==> src/rtl/cpu_pipe_pkg.sv <==
// rtl/cpu_pipe_pkg.sv - shared types and per-stage widths for the CPU pipeline registers
package cpu_pipe_pkg;

  typedef enum logic [1:0] {
    ST_EMPTY = 2'd0,
    ST_HEAD  = 2'd1,
    ST_FULL  = 2'd2
  } pipe_state_e;

  localparam int IF_ID_DATA_W  = 64;
  localparam int IF_ID_CTRL_W  = 1;
  localparam int ID_EX_DATA_W  = 128;
  localparam int ID_EX_CTRL_W  = 8;
  localparam int EX_MEM_DATA_W = 74;
  localparam int EX_MEM_CTRL_W = 5;
  localparam int MEM_WB_DATA_W = 69;
  localparam int MEM_WB_CTRL_W = 2;

  localparam int CTRL_REG_WRITE  = 0;
  localparam int CTRL_MEM_TO_REG = 1;
  localparam int CTRL_MEM_READ   = 2;
  localparam int CTRL_MEM_WRITE  = 3;
  localparam int CTRL_BRANCH     = 4;
  localparam int CTRL_JUMP       = 5;
  localparam int CTRL_ALU_SRC    = 6;

  function automatic logic [1:0] state_occ(input pipe_state_e s);
    case (s)
      ST_HEAD: return 2'd1;
      ST_FULL: return 2'd2;
      default: return 2'd0;
    endcase
  endfunction

endpackage

==> src/rtl/pipe_entry.sv <==
// rtl/pipe_entry.sv - one storage slot (valid, data, ctrl) of a pipeline stage register
module pipe_entry
  import cpu_pipe_pkg::*;
#(
  parameter int DATA_W = 32,
  parameter int CTRL_W = 8,
  parameter logic [DATA_W-1:0] RESET_DATA = '0
) (
  input  logic              clk,
  input  logic              reset,
  input  logic              i_load,
  input  logic              i_drop,
  input  logic              i_clear_ctrl,
  input  logic [DATA_W-1:0] i_data,
  input  logic [CTRL_W-1:0] i_ctrl,
  output logic              o_valid,
  output logic [DATA_W-1:0] o_data,
  output logic [CTRL_W-1:0] o_ctrl
);

  logic              r_valid;
  logic [DATA_W-1:0] r_data;
  logic [CTRL_W-1:0] r_ctrl;

  // Squash wins over load so a same-cycle input never survives a flush.
  always_ff @(posedge clk or negedge reset) begin
    if (!reset) begin
      r_valid <= 1'b0;
      r_data  <= RESET_DATA;
      r_ctrl  <= '0;
    end else if (i_clear_ctrl) begin
      r_valid <= 1'b0;
      r_ctrl  <= '0;
    end else if (i_load) begin
      r_valid <= 1'b1;
      r_data  <= i_data;
      r_ctrl  <= i_ctrl;
    end else if (i_drop) begin
      r_valid <= 1'b0;
    end
  end

  assign o_valid = r_valid;
  assign o_data  = r_data;
  assign o_ctrl  = r_ctrl;

endmodule

==> src/rtl/pipe_stage_reg.sv <==
// rtl/pipe_stage_reg.sv - pipeline stage register with handshake, stall, flush and optional skid slot
module pipe_stage_reg
  import cpu_pipe_pkg::*;
#(
  parameter int DATA_W = 32,
  parameter int CTRL_W = 8,
  parameter int SKID   = 1,
  parameter logic [DATA_W-1:0] RESET_DATA = '0
) (
  input  logic              clk,
  input  logic              reset,
  input  logic              in_valid,
  output logic              in_ready,
  input  logic [DATA_W-1:0] in_data,
  input  logic [CTRL_W-1:0] in_ctrl,
  input  logic              stall,
  input  logic              flush,
  output logic              out_valid,
  input  logic              out_ready,
  output logic [DATA_W-1:0] out_data,
  output logic [CTRL_W-1:0] out_ctrl,
  output logic [1:0]        occupancy
);

  localparam logic [1:0] MAX_OCC = 2'(1 + SKID);

  pipe_state_e       r_state, w_next_state;
  logic              r_in_ready;
  logic              w_in_xfer, w_out_xfer;
  logic              w_main_load, w_main_drop, w_skid_load, w_skid_drop, w_main_from_skid;
  logic              w_main_valid, w_skid_valid;
  logic [DATA_W-1:0] w_main_data, w_skid_data, w_main_in_data;
  logic [CTRL_W-1:0] w_main_ctrl, w_skid_ctrl, w_main_in_ctrl;

  assign w_in_xfer  = in_valid & in_ready;
  assign w_out_xfer = out_valid & out_ready;

  always_ff @(posedge clk or negedge reset) begin
    if (!reset) begin
      r_state    <= ST_EMPTY;
      r_in_ready <= 1'b0;
    end else begin
      r_state    <= w_next_state;
      r_in_ready <= (w_next_state != ST_FULL);
    end
  end

  always_comb begin
    w_next_state     = r_state;
    w_main_load      = 1'b0;
    w_main_drop      = 1'b0;
    w_skid_load      = 1'b0;
    w_skid_drop      = 1'b0;
    w_main_from_skid = 1'b0;
    if (flush) begin
      w_next_state = ST_EMPTY;
    end else if (!stall) begin
      case (r_state)
        ST_EMPTY: begin
          if (w_in_xfer) begin
            w_next_state = ST_HEAD;
            w_main_load  = 1'b1;
          end
        end
        ST_HEAD: begin
          if (w_in_xfer && w_out_xfer) begin
            w_main_load = 1'b1;
          end else if (w_in_xfer) begin
            if (SKID != 0) begin
              w_next_state = ST_FULL;
              w_skid_load  = 1'b1;
            end else begin
              w_main_load = 1'b1;
            end
          end else if (w_out_xfer) begin
            w_next_state = ST_EMPTY;
            w_main_drop  = 1'b1;
          end
        end
        ST_FULL: begin
          if (w_out_xfer) begin
            w_next_state     = ST_HEAD;
            w_main_load      = 1'b1;
            w_main_from_skid = 1'b1;
            w_skid_drop      = 1'b1;
          end
        end
        default: w_next_state = ST_EMPTY;
      endcase
    end
  end

  assign w_main_in_data = w_main_from_skid ? w_skid_data : in_data;
  assign w_main_in_ctrl = w_main_from_skid ? w_skid_ctrl : in_ctrl;

  pipe_entry #(.DATA_W(DATA_W), .CTRL_W(CTRL_W), .RESET_DATA(RESET_DATA)) u_main (
    .clk          (clk),
    .reset        (reset),
    .i_load       (w_main_load),
    .i_drop       (w_main_drop),
    .i_clear_ctrl (flush),
    .i_data       (w_main_in_data),
    .i_ctrl       (w_main_in_ctrl),
    .o_valid      (w_main_valid),
    .o_data       (w_main_data),
    .o_ctrl       (w_main_ctrl)
  );

  generate
    if (SKID != 0) begin : g_skid
      pipe_entry #(.DATA_W(DATA_W), .CTRL_W(CTRL_W), .RESET_DATA(RESET_DATA)) u_skid (
        .clk          (clk),
        .reset        (reset),
        .i_load       (w_skid_load),
        .i_drop       (w_skid_drop),
        .i_clear_ctrl (flush),
        .i_data       (in_data),
        .i_ctrl       (in_ctrl),
        .o_valid      (w_skid_valid),
        .o_data       (w_skid_data),
        .o_ctrl       (w_skid_ctrl)
      );
      assign in_ready = r_in_ready & ~stall;
    end else begin : g_noskid
      assign w_skid_valid = 1'b0;
      assign w_skid_data  = '0;
      assign w_skid_ctrl  = '0;
      // Single slot: accept when empty or when the head leaves this same edge.
      assign in_ready = reset & ~stall & ((r_state == ST_EMPTY) | out_ready);
    end
  endgenerate

  assign out_valid = w_main_valid & ~stall;
  assign out_data  = w_main_data;
  assign out_ctrl  = w_main_ctrl & {CTRL_W{out_valid}};
  assign occupancy = state_occ(r_state);

  a_occ_max: assert property (@(posedge clk) disable iff (!reset) occupancy <= MAX_OCC);
  a_no_in_full: assert property (@(posedge clk) disable iff (!reset)
    !(r_state == ST_FULL && w_in_xfer));
  a_skid_state: assert property (@(posedge clk) disable iff (!reset)
    w_skid_valid == (r_state == ST_FULL));

endmodule

==> config.mk <==
export PLATFORM = ihp-sg13g2
export DESIGN_NAME = pipe_stage_reg
export DESIGN_NICKNAME = d
export VERILOG_FILES = /design/src/rtl/cpu_pipe_pkg.sv /design/src/rtl/pipe_entry.sv /design/src/rtl/pipe_stage_reg.sv
export SDC_FILE = /design/constraint.sdc
export NUM_CORES = 1
export LEC_CHECK = 0
export BUFFER_PORTS_ARGS = -buffer_cell sg13g2_buf_2
export CELL_PAD_IN_SITES_DETAIL_PLACEMENT = 1
export CELL_PAD_IN_SITES_GLOBAL_PLACEMENT = 1
export CORE_ASPECT_RATIO = 1.75
export CORE_UTILIZATION = 30
export CTS_CLUSTER_DIAMETER = 200
export DETAILED_ROUTE_END_ITERATION = 16
export GPL_TIMING_DRIVEN = 0
export PLACE_DENSITY_LB_ADDON = 0.1
export SYNTH_ARGS = -nofsm -noshare
export SYNTH_HDL_FRONTEND = slang
export SYNTH_SLANG_ARGS = --single-unit
==> constraint.sdc <==
create_clock -name clk -period 1.2 [get_ports clk]
set_clock_uncertainty 0.05 [all_clocks]
set_input_delay 0.06 -clock clk [delete_from_list [all_inputs] [get_ports clk]]
set_output_delay 0.06 -clock clk [all_outputs]
set_load 0.02 [all_outputs]
# [Word-level counts from Yosys, hierarchy flattened]
# Index checks and enable logic that the tools add are counted.
[word_totals] regBits=84 latch_bits=0 mem_bits_rw=0 rom_bits=0 out_inout_bits=44 wordCells=60 memories=0
[classes] n_addsub=0 mul=0 div=0 magnitude_cmp=0 n_eq_ne=3 shifts=0 n_mux=36 bitwise_logic=7 reduce_logical=7
[op_table] cell="$mux 8" count=5
[op_table] cell="$mux 32" count=1
[op_table] cell="$mux 1" count=20
[op_table] cell="$mux 2" count=7
[op_table] cell="$and 8x8->8" count=1
[op_table] cell="$pmux 2 s3" count=1
[op_table] cell="$and 1x1->1" count=4
[op_table] cell="$pmux 2 s2" count=1
[op_table] cell="$reduce_and 2->1" count=2
[op_table] cell="$reduce_bool 2->1" count=2
[op_table] cell="$pmux 1 s3" count=1
[op_table] cell="$reduce_bool 3->1" count=1
[op_table] cell="$eq 2x1->1 const B" count=1
[op_table] cell="$eq 2x2->1 const B" count=1
[op_table] cell="$logic_not 2->1" count=1
[op_table] cell="$ne 2x2->1 const B" count=1
[op_table] cell="$not 1->1" count=2
[op_table] cell="$logic_and 1x1->1" count=1

# [Longest topological paths before layout]
# Gate-level depths: netlist of run 1.
[logic_depth] depth_word=12 ltp_mapped=8 ltp_nobuf=5

# [Hierarchy]
# From an unflattened synthesis of run 1, not the netlist that was laid out.
[hier_totals] cells_unflattened=303 hier_area_um2=7399.1
[by_module_without_submodules] mod="pipe_entry" instances=2 cells_each=108 area_each_um2=3033.7 seq_area_each_um2=2008.5
[by_module_without_submodules] mod="pipe_stage_reg" instances=1 cells_each=87 area_each_um2=1331.7 seq_area_each_um2=147.0

# [Worst setup path after synthesis of run 1]
# No wires, ideal clock.
[synth_timing] kind="register -> register" startpoint="reg u_main.r_valid (netlist: u_main.o_valid)" endpoint="reg u_main.r_data[10] (netlist: u_main.o_data[10])" setup_ns=0.122 t_arrival_ns=1.112 t_required_ns=1.028 path_slack_ns=-0.084 stages_incl_launch_ff=9 n_path_buf=3 path_cell_list="dfrbpq_1 > nand3b_1 > nor3_2 > buf_8 > and2_2 > buf_8 > buf_16 > mux2_1 > mux2_1"
[synth_between] elab_chain_len=8
[synth_rtl] element="start: declaration" line_no="pipe_entry.sv:21" source="logic r_valid;"
[synth_rtl] element="start signal: assignment" line_no="pipe_entry.sv:28" source="r_valid <= 1'b0;"
[synth_rtl] element="start signal: assignment" line_no="pipe_entry.sv:32" source="r_valid <= 1'b0;"
[synth_rtl] element="start signal: assignment" line_no="pipe_entry.sv:35" source="r_valid <= 1'b1;"
[synth_rtl] element="$and 1x1->1 (*)" line_no="pipe_stage_reg.sv:133" source="assign out_valid = w_main_valid & ~stall;"
[synth_rtl] element="$and 1x1->1 (*)" line_no="pipe_stage_reg.sv:36" source="assign w_out_xfer = out_valid & out_ready;"
[synth_rtl] element="$logic_and 1x1->1" line_no="pipe_stage_reg.sv:66" source="if (w_in_xfer && w_out_xfer) begin"
[synth_rtl] element="$mux 1" line_no="pipe_stage_reg.sv:66"
[synth_rtl] element="$pmux 1 s3" line_no="pipe_stage_reg.sv:58" source="case (r_state)"
[synth_rtl] element="$mux 1" line_no="pipe_stage_reg.sv:57" source="end else if (!stall) begin"
[synth_rtl] element="$mux 1" line_no="pipe_stage_reg.sv:55" source="if (flush) begin"
[synth_rtl] element="$reduce_and 2->1 (no line)"
[synth_rtl] element="end signal: assignment" line_no="pipe_entry.sv:36" source="r_data <= i_data;"
[synth_rtl] element="end: declaration" line_no="pipe_entry.sv:22" source="logic [DATA_W-1:0] r_data;"
# Mark *: on every way between the ends. The rest lies on a longest branch, timed or not.
# A chain may end at the register's enable or synchronous reset.

# [Worst setup path after layout of run 1]
[layout_timing] startpoint="reg u_main.r_valid (netlist: u_main.o_valid)" endpoint="reg u_main.r_data[11] (netlist: u_main.o_data[11])"
# The elaborated chain is that of the path after synthesis.

==> summary.json, run 1 <==
{
  "status": {"value": "finished with violations"},
  "violations_in_the_final_reports": {"value": "fanout limit, setup timing"},
  "floorplan.core_area": {"value": 0.02308, "unit": "mm2"},
  "crit_top_cell": {"value": "buf_16"},
  "rsz0062_at_grt": {"value": "yes"},
  "dp.final_hpwl": {"value": 11.94, "unit": "mm"},
  "globalRoute.totalOverflow": {"value": 0},
  "worstSetupPathType": {"value": "reg2reg"},
  "ys_top_cells_by_area": {"value": "dfrbpq_1 (58%), mux2_1 (27%), o21ai_1 (2.7%)"},
  "timing.critical_path.from_type": {"value": "flop"},
  "cts_made_buffers": {"value": 17},
  "n_antenna_cell": {"value": 0},
  "synth_comb_area_leader": {"value": "multiplexers"},
  "cts-htree-levels": {"value": 4},
  "max-vdd-ir-drop": {"value": 9.048, "unit": "mV"},
  "worstSkewPairLatency": {"value": 300, "unit": "ps"},
  "floorplan.initialDensity": {"value": 30.53, "unit": "%"},
  "cap_viol_max_count": {"value": 0},
  "power_per_cell_area": {"value": 836.5, "unit": "mW/mm2"},
  "drt_drc_violations_left": {"value": 0},
  "seq_area_frac_synth": {"value": 58.39, "unit": "%"},
  "slew_viol_final": {"value": 0},
  "drt-total-wl": {"value": 16.03, "unit": "mm"},
  "synth_seq_cells": {"value": 84},
  "synth_cell_type_count": {"value": 22},
  "row_count": {"value": 53},
  "post-route-period-util": {"value": 119.3, "unit": "%"},
  "design.portCount": {"value": 90},
  "timing.max_slew.rel_slack": {"value": 89.04, "unit": "%"},
  "count_of_clock_tree_sinks": {"value": 84},
  "grt_first_pass_wirelength": {"value": 24.06, "unit": "mm"},
  "synth-main-ff-cell": {"value": "dfrbpq_1"},
  "root_buffer": {"value": "buf_8"},
  "chip_width": {"value": 150.9, "unit": "um"},
  "placed_instance_count": {"value": 413},
  "fin_ws": {"value": -231.8, "unit": "ps"},
  "grtUsageTotal": {"value": 6.213, "unit": "%"},
  "critPathSlowestCell": {"value": "dfrbpq_2"},
  "dieArea": {"value": 0.03587, "unit": "mm2"},
  "area_delta_synth_final": {"value": 50.59, "unit": "%"},
  "area_of_the_multi_input_gates": {"value": 0.002562, "unit": "mm2"},
  "leakagePower": {"value": 0.8601, "unit": "uW"},
  "post_drt_wl_per_cell": {"value": 31.30, "unit": "um"},
  "chipHeight": {"value": 237.8, "unit": "um"},
  "worst_slew_pin_tran": {"value": 274.9, "unit": "ps"},
  "worstPathCellList": {"value": "nand3b_1 -> buf_2 -> nor3_2 -> buf_8 -> buf_16 -> and2_2 -> buf_8 -> buf_16 -> buf_16 -> mux2_1 -> mux2_1"},
  "synth_simple_gate_area_share": {"value": 5.896, "unit": "%"},
  "layout_min_cycle_time": {"value": 1432, "unit": "ps"},
  "grt_start_max_net_pins": {"value": 17},
  "end_kind": {"value": "flop"},
  "num_tap_cells": {"value": 0},
  "numPortBuffers": {"value": 89},
  "finalNonFillerCells": {"value": 512},
  "yosys.area.top_type": {"value": "dfrbpq_1"},
  "yosys.area_share.xor_xnor": {"value": 0, "unit": "%"},
  "tritoncts": {"value": "built"},
  "fmax": {"value": 0.6984, "unit": "GHz"},
  "deepest_clock_path_buffer_count": {"value": 2},
  "critical-path-max-stage-delay": {"value": 190, "unit": "ps"},
  "gpl.final_weighted_congestion": {"value": 0.5084},
  "vias_per_cell": {"value": 5.639},
  "total_setup_violations_reported_at_the_end_of_the_flow": {"value": 54},
  "syn_area_per_cell": {"value": 23.73, "unit": "um2"},
  "final-hold-violation-count": {"value": 0},
  "synth_compound_area_share": {"value": 3.553, "unit": "%"},
  "count_of_antenna_violating_nets_left_after_detailed_routing": {"value": 0},
  "number_of_global_route_vias_before_repair": {"value": 3299},
  "area_fraction_of_the_dominant_cell_type_after_synthesis": {"value": 58.39, "unit": "%"},
  "drt_first_iter_violations": {"value": 97},
  "syn-instance-count": {"value": 297},
  "drv_fanout": {"value": 1},
  "worst_ep_required_time": {"value": 1330, "unit": "ps"},
  "synth_fp_nets": {"value": 343},
  "cts.reportedPaths.clkPinSlew": {"value": 30, "unit": "ps"},
  "area.sequential": {"value": 0.004122, "unit": "mm2"},
  "final_layout_size_suffix_gt1_share": {"value": 30.86, "unit": "%"},
  "whs": {"value": 34.82, "unit": "ps"},
  "drt_pre_antenna_iters": {"value": 4},
  "worst-path-max-fanout": {"value": 8},
  "synth-warning-count": {"value": 1},
  "routed-via-count": {"value": 2887},
  "timing.hold.worst.class": {"value": "in2reg"},
  "antenna_found_initial": {"value": 0},
  "design.final.nets": {"value": 545},
  "syn-cell-area": {"value": 0.007047, "unit": "mm2"},
  "synth_mux_area_share": {"value": 26.78, "unit": "%"},
  "fillCellCount": {"value": 1416},
  "worst_ep_arrival": {"value": 1560, "unit": "ps"}
}
[critical path, delay by kind of cell, from the launching register on]
kind                   cells  cell delay (ps)
buffers and inverters      6              500
AND/OR/NAND/NOR            3              290
multiplexers               2              270
flip-flops                 1              190
[worst paths after layout]
kind / start / end / slack (ps) / cells past startpoint
worst max-delay path: u_main.o_valid / u_main.o_data[11] / -230 / 11
worst min register to register: u_main.o_ctrl[6] / u_main.o_ctrl[6] / 250 / 2
worst max register to register: u_main.o_valid / u_main.o_data[11] / -230 / 11
worst min-delay path: stall / r_state[1] / 30 / 4
min in group asynchronous: reset / u_main.o_data[9] / 90 / 2
max in group asynchronous: reset / g_skid.u_skid.o_data[2] / 430 / 4
[layout make-up]
class,count,share of cell area [%]
multi-input cells,178,24.14
flip-flops and latches,84,38.84
inverters,19,0.9916
clock buffers,20,7.266
plain buffers,14,3.915
clock inverters,12,0.6155
repair buffers,185,24.23
[registers in the layout, indices dropped and copies added (netlist names)]
name                  cells
r_state                   2
u_main.o_valid            1
g_skid.u_skid.o_data     32
g_skid.u_skid.o_ctrl      8
u_main.o_data            32
r_in_ready                1
u_main.o_ctrl             8
[report_power, final]
| part | internal, uW | switching, uW | total [uW] |
|---|---|---|---|
| Clock | 2050 | 956 | 3010 |
| Sequential | 4560 | 189 | 4750 |
| Combinational | 642 | 475 | 1120 |
| Total | 7260 | 1620 | 8880 |
[layout by cell type (no fill, tap or decap), types with 9 or more instances in the layout]
cell / netlist / layout
buf_8: 2 / 18
mux2_1: 104 / 104
buf_2: 7 / 92
buf_16: 3 / 34
dfrbpq_1: 84 / 80
buf_1: 4 / 29
nand2_1: 20 / 18
inv_1: 19 / 30
dlygate4sd3_1: 0 / 43
and2_1: 10 / 9
o21ai_1: 21 / 21
[cells by family (layout without fill, tap and decap cells)]
kind of cell | count (synthesis) | after routing
compound gates | 27 | 27
simple gates | 47 | 47
flops | 84 | 84
mux | 104 | 104
buf+inv | 35 | 250
[metrics by stage]
stage / util (%) / total power, uW / instance area [um2] / worst slack [ps] / TNS, ps
2_1_floorplan: - / 5297 / 7051 / -72.15 / -2166
3_3_place_gp: 34.05 / 5729 / 7858 / -319.7 / -40410
3_5_place_dp: 34.90 / 5768 / 8054 / -806.4 / -41850
4_1_cts: 43.79 / 8937 / 10110 / -259.8 / -13570
5_1_grt: 45.98 / 9203 / 10610 / -320.5 / -13030
6_report: 45.98 / 8878 / 10610 / -231.8 / -8159
[synth_stat cells, types with 2 or more instances]
cell type	number
nor2_1	5
a21oi_1	4
nand3b_1	2
o21ai_1	21
mux2_1	104
buf_16	3
nor2b_1	4
buf_8	2
buf_2	7
nand2_1	20
dfrbpq_1	84
and2_1	10
inv_1	19
buf_1	4
[metal layers]
layer / routed length [um] / GRT usage [%]
Metal4: 141 / 0.04837
Metal5: 0 / 0
Metal2: 8736 / 15.27
Metal3: 7148 / 9.939
[repair_timing]
item / in CTS / in global routing
hold endpoints to repair: 79 / 0
hold buffers: 43 / 0
setup buffers: 18 / 10
gates resized for setup: 51 / 39
endpoints found under the setup margin: 88 / 91
pin swaps: 3 / 4
(Power assumes the default switching activity.)
==> run 2, diff against run 1 <==
Settings changed: CAP_MARGIN set to 20, CORE_UTILIZATION 30 to 41, SKIP_CTS_REPAIR_TIMING set to 1.
==> run 2 against run 1 <==
The flow still finishes with violations (fanout limit, setup timing). Critical path type unchanged. Worst setup slack got worse by 58 ps. Cell count increased by 1.2%. Critical path depth decreased by 1. Register-to-register slack got worse by 60 ps. Sequential power about the same. Fmax decreased by 3.9%. Final area increased by 0.85%. Clock-buffer cell count unchanged. Die area decreased by 22%. Clock power about the same.
==> summary.json, run 2 (synthesized netlist as in run 1, its figures left out) <==
{
  "status": {"value": "finished with violations"},
  "violations_in_the_final_reports": {"value": "fanout limit, setup timing"},
  "regToRegEndpoint": {"value": "u_main.o_data[7]"},
  "vias_per_cell": {"value": 5.685},
  "post_drt_wl_per_cell": {"value": 31.13, "unit": "um"},
  "chipHeight": {"value": 208.4, "unit": "um"},
  "share_comb_of_total_power": {"value": 12.8, "unit": "%"},
  "globalRoute.totalOverflow": {"value": 0},
  "worst-path-max-fanout": {"value": 8},
  "finalSetupTns": {"value": -10720, "unit": "ps"},
  "total_setup_violations_reported_at_the_end_of_the_flow": {"value": 62},
  "worst_ep_required_time": {"value": 1320, "unit": "ps"},
  "area_delta_synth_final": {"value": 51.88, "unit": "%"},
  "setup.worst_path.end": {"value": "u_main.o_data[7]"},
  "timing.critical_path.from_type": {"value": "flop"},
  "crit_top_cell": {"value": "buf_16"},
  "routed-via-count": {"value": 2945},
  "worst_slew_pin_tran": {"value": 260.9, "unit": "ps"},
  "num_tap_cells": {"value": 0},
  "internal_power": {"value": 7264, "unit": "uW"},
  "drv_fanout": {"value": 1},
  "rsz0062_at_grt": {"value": "yes"},
  "design.final.nets": {"value": 551},
  "fmax": {"value": 0.6714, "unit": "GHz"},
  "layout_min_cycle_time": {"value": 1489, "unit": "ps"},
  "cts-htree-levels": {"value": 4},
  "top_layer": {"value": "Metal4"},
  "dieArea": {"value": 0.02795, "unit": "mm2"},
  "power_per_cell_area": {"value": 831.7, "unit": "mW/mm2"},
  "p_sw": {"value": 1637, "unit": "uW"},
  "cpLargestDelayFamily": {"value": "simple AND/OR/NAND/NOR gates"},
  "critical-path-max-stage-delay": {"value": 200, "unit": "ps"},
  "cap_viol_max_count": {"value": 0},
  "n_antenna_cell": {"value": 0},
  "grt_first_pass_wirelength": {"value": 21.43, "unit": "mm"},
  "critical_path.startpoint": {"value": "u_main.o_valid"},
  "leakagePower": {"value": 0.4510, "unit": "uW"},
  "count_of_clock_tree_sinks": {"value": 84},
  "fillCellCount": {"value": 933},
  "numPortBuffers": {"value": 89},
  "dp.final_hpwl": {"value": 11.06, "unit": "mm"},
  "worstPathCellList": {"value": "nand3b_1 -> nor3_2 -> buf_8 -> buf_16 -> and2_2 -> buf_8 -> buf_16 -> buf_16 -> mux2_1 -> mux2_1"},
  "tritoncts": {"value": "built"},
  "most_common_library_cell_in_the_layout_ignoring_fill_and_taps": {"value": "mux2_1"},
  "chip_width": {"value": 134.1, "unit": "um"},
  "rrSetupSlack": {"value": -290, "unit": "ps"},
  "power.switching_fraction": {"value": 18.39, "unit": "%"},
  "layout.cells.most_common_list": {"value": "mux2_1 (104), buf_2 (93), dfrbpq_1 (82)"},
  "worstSetupPathType": {"value": "reg2reg"},
  "buffers_and_inverters_on_the_worst_path": {"value": 5},
  "slew_viol_final": {"value": 0},
  "timing.hold.worst.class": {"value": "in2reg"},
  "final_layout_size_suffix_gt1_share": {"value": 33.40, "unit": "%"},
  "antenna_found_initial": {"value": 0},
  "routedLengthmetal2": {"value": 9.679, "unit": "mm"},
  "row_count": {"value": 45},
  "r2r-start": {"value": "u_main.o_valid"},
  "count_of_antenna_violating_nets_left_after_detailed_routing": {"value": 0},
  "drt_drc_violations_left": {"value": 0},
  "deepest_clock_path_buffer_count": {"value": 2},
  "worstSkewPairLatency": {"value": 290, "unit": "ps"},
  "drt-total-wl": {"value": 16.13, "unit": "mm"},
  "number_of_global_route_vias_before_repair": {"value": 2919},
  "final-hold-violation-count": {"value": 0},
  "cts.reportedPaths.clkPinSlew": {"value": 30, "unit": "ps"},
  "drt_first_iter_violations": {"value": 108},
  "wl_metal3": {"value": 6.282, "unit": "mm"},
  "clock_power_share": {"value": 33.7, "unit": "%"},
  "reg2reg_depth": {"value": 10},
  "grtUsageTotal": {"value": 7.311, "unit": "%"},
  "area.sequential": {"value": 0.004119, "unit": "mm2"},
  "end_kind": {"value": "flop"},
  "length_of_routed_metal4_wiring": {"value": 162, "unit": "um"},
  "floorplan.core_area": {"value": 0.01674, "unit": "mm2"},
  "design.portCount": {"value": 90},
  "floorplan.initialDensity": {"value": 42.10, "unit": "%"},
  "area_of_the_multi_input_gates": {"value": 0.002620, "unit": "mm2"},
  "gpl.final_weighted_congestion": {"value": 0.4927},
  "root_buffer": {"value": "buf_8"},
  "fin_ws": {"value": -289.4, "unit": "ps"},
  "max-vdd-ir-drop": {"value": 5.366, "unit": "mV"},
  "sequentialPowerShare": {"value": 53.5, "unit": "%"},
  "timing.max_slew.rel_slack": {"value": 89.59, "unit": "%"},
  "grt_start_max_net_pins": {"value": 17},
  "drt_pre_antenna_iters": {"value": 4},
  "worstSetupPathDepth": {"value": 10},
  "post-route-period-util": {"value": 124.1, "unit": "%"},
  "critPathSlowestCell": {"value": "dfrbpq_2"},
  "worst_ep_arrival": {"value": 1610, "unit": "ps"},
  "whs": {"value": 38.85, "unit": "ps"},
  "cts_made_buffers": {"value": 17}
}
==> run 2: cell types whose count changed in the layout (fill, tap and decap cells not counted) <==
| cell | delta |
|---|---|
| dfrbpq_2 | -2 |
| buf_2 | +1 |
| dfrbpq_1 | +2 |
| nor2b_2 | +1 |
| buf_8 | -1 |
| nand2_1 | -15 |
| nand2_2 | +15 |
| nor2b_1 | -1 |
| buf_4 | +1 |
| buf_1 | +5 |
==> run 2: area by class of cell <==
class	count	share of cell area, %
Clock buffer	20	7.205
Buffer	16	4.204
Multi-Input combinational cell	178	24.48
Clock inverter	12	0.6103
Sequential cell	84	38.48
Inverter	19	0.9832
Timing Repair Buffer	189	24.04
==> run 2: power groups by stage <==
stage	Clock, uW	Combinational, uW	Sequential, uW
after floorplan	0	403	4890
after CTS	3040	981	4760
final	3000	1140	4760
after global placement	0	939	4780
after detailed placement	0	971	4790
after global routing	3160	1230	4810
==> run 2: worst min-delay path by stage <==
stage                          start  cells after the start  slack, ps                 endpoint
after CTS                 in_ctrl[6]                      3       -130  g_skid.u_skid.o_ctrl[6]
final                          stall                      4         40               r_state[1]
after detailed placement  in_ctrl[6]                      3        180  g_skid.u_skid.o_ctrl[6]
after global placement    in_ctrl[2]                      3        180  g_skid.u_skid.o_ctrl[2]
after global routing           stall                      4         40               r_state[1]
after floorplan                flush                      1         60               r_state[0]
==> run 2: routing by layer <==
layer / vias to the layer above / GRT usage (%)
Metal1: 1539 / -
Metal2: 1386 / 19.51
Metal3: 20 / 10.69
Metal4: 0 / 0.08386
Metal5: - / 0
==> run 2: metrics by stage <==
step	std cells	utilization [%]	setup WS, ps	cell area (um2)	total power (uW)
after floorplan	297	-	-72.15	7051	5297
after global placement	386	46.95	-263.5	7858	5720
after detailed placement	413	48.12	-797.2	8054	5761
after CTS	445	53.12	-804.6	8891	8787
after global routing	518	63.95	-421.7	10700	9200
final	518	63.95	-289.4	10700	8902
==> run 2: worst reg2reg max path, stage by stage, from the launching register on <==
cell and delay (ps):
dfrbpq_2 200, nand3b_1 170, nor3_2 150, buf_8 100, buf_16 60, and2_2 100
buf_8 90, buf_16 80, buf_16 80, mux2_1 160, mux2_1 120
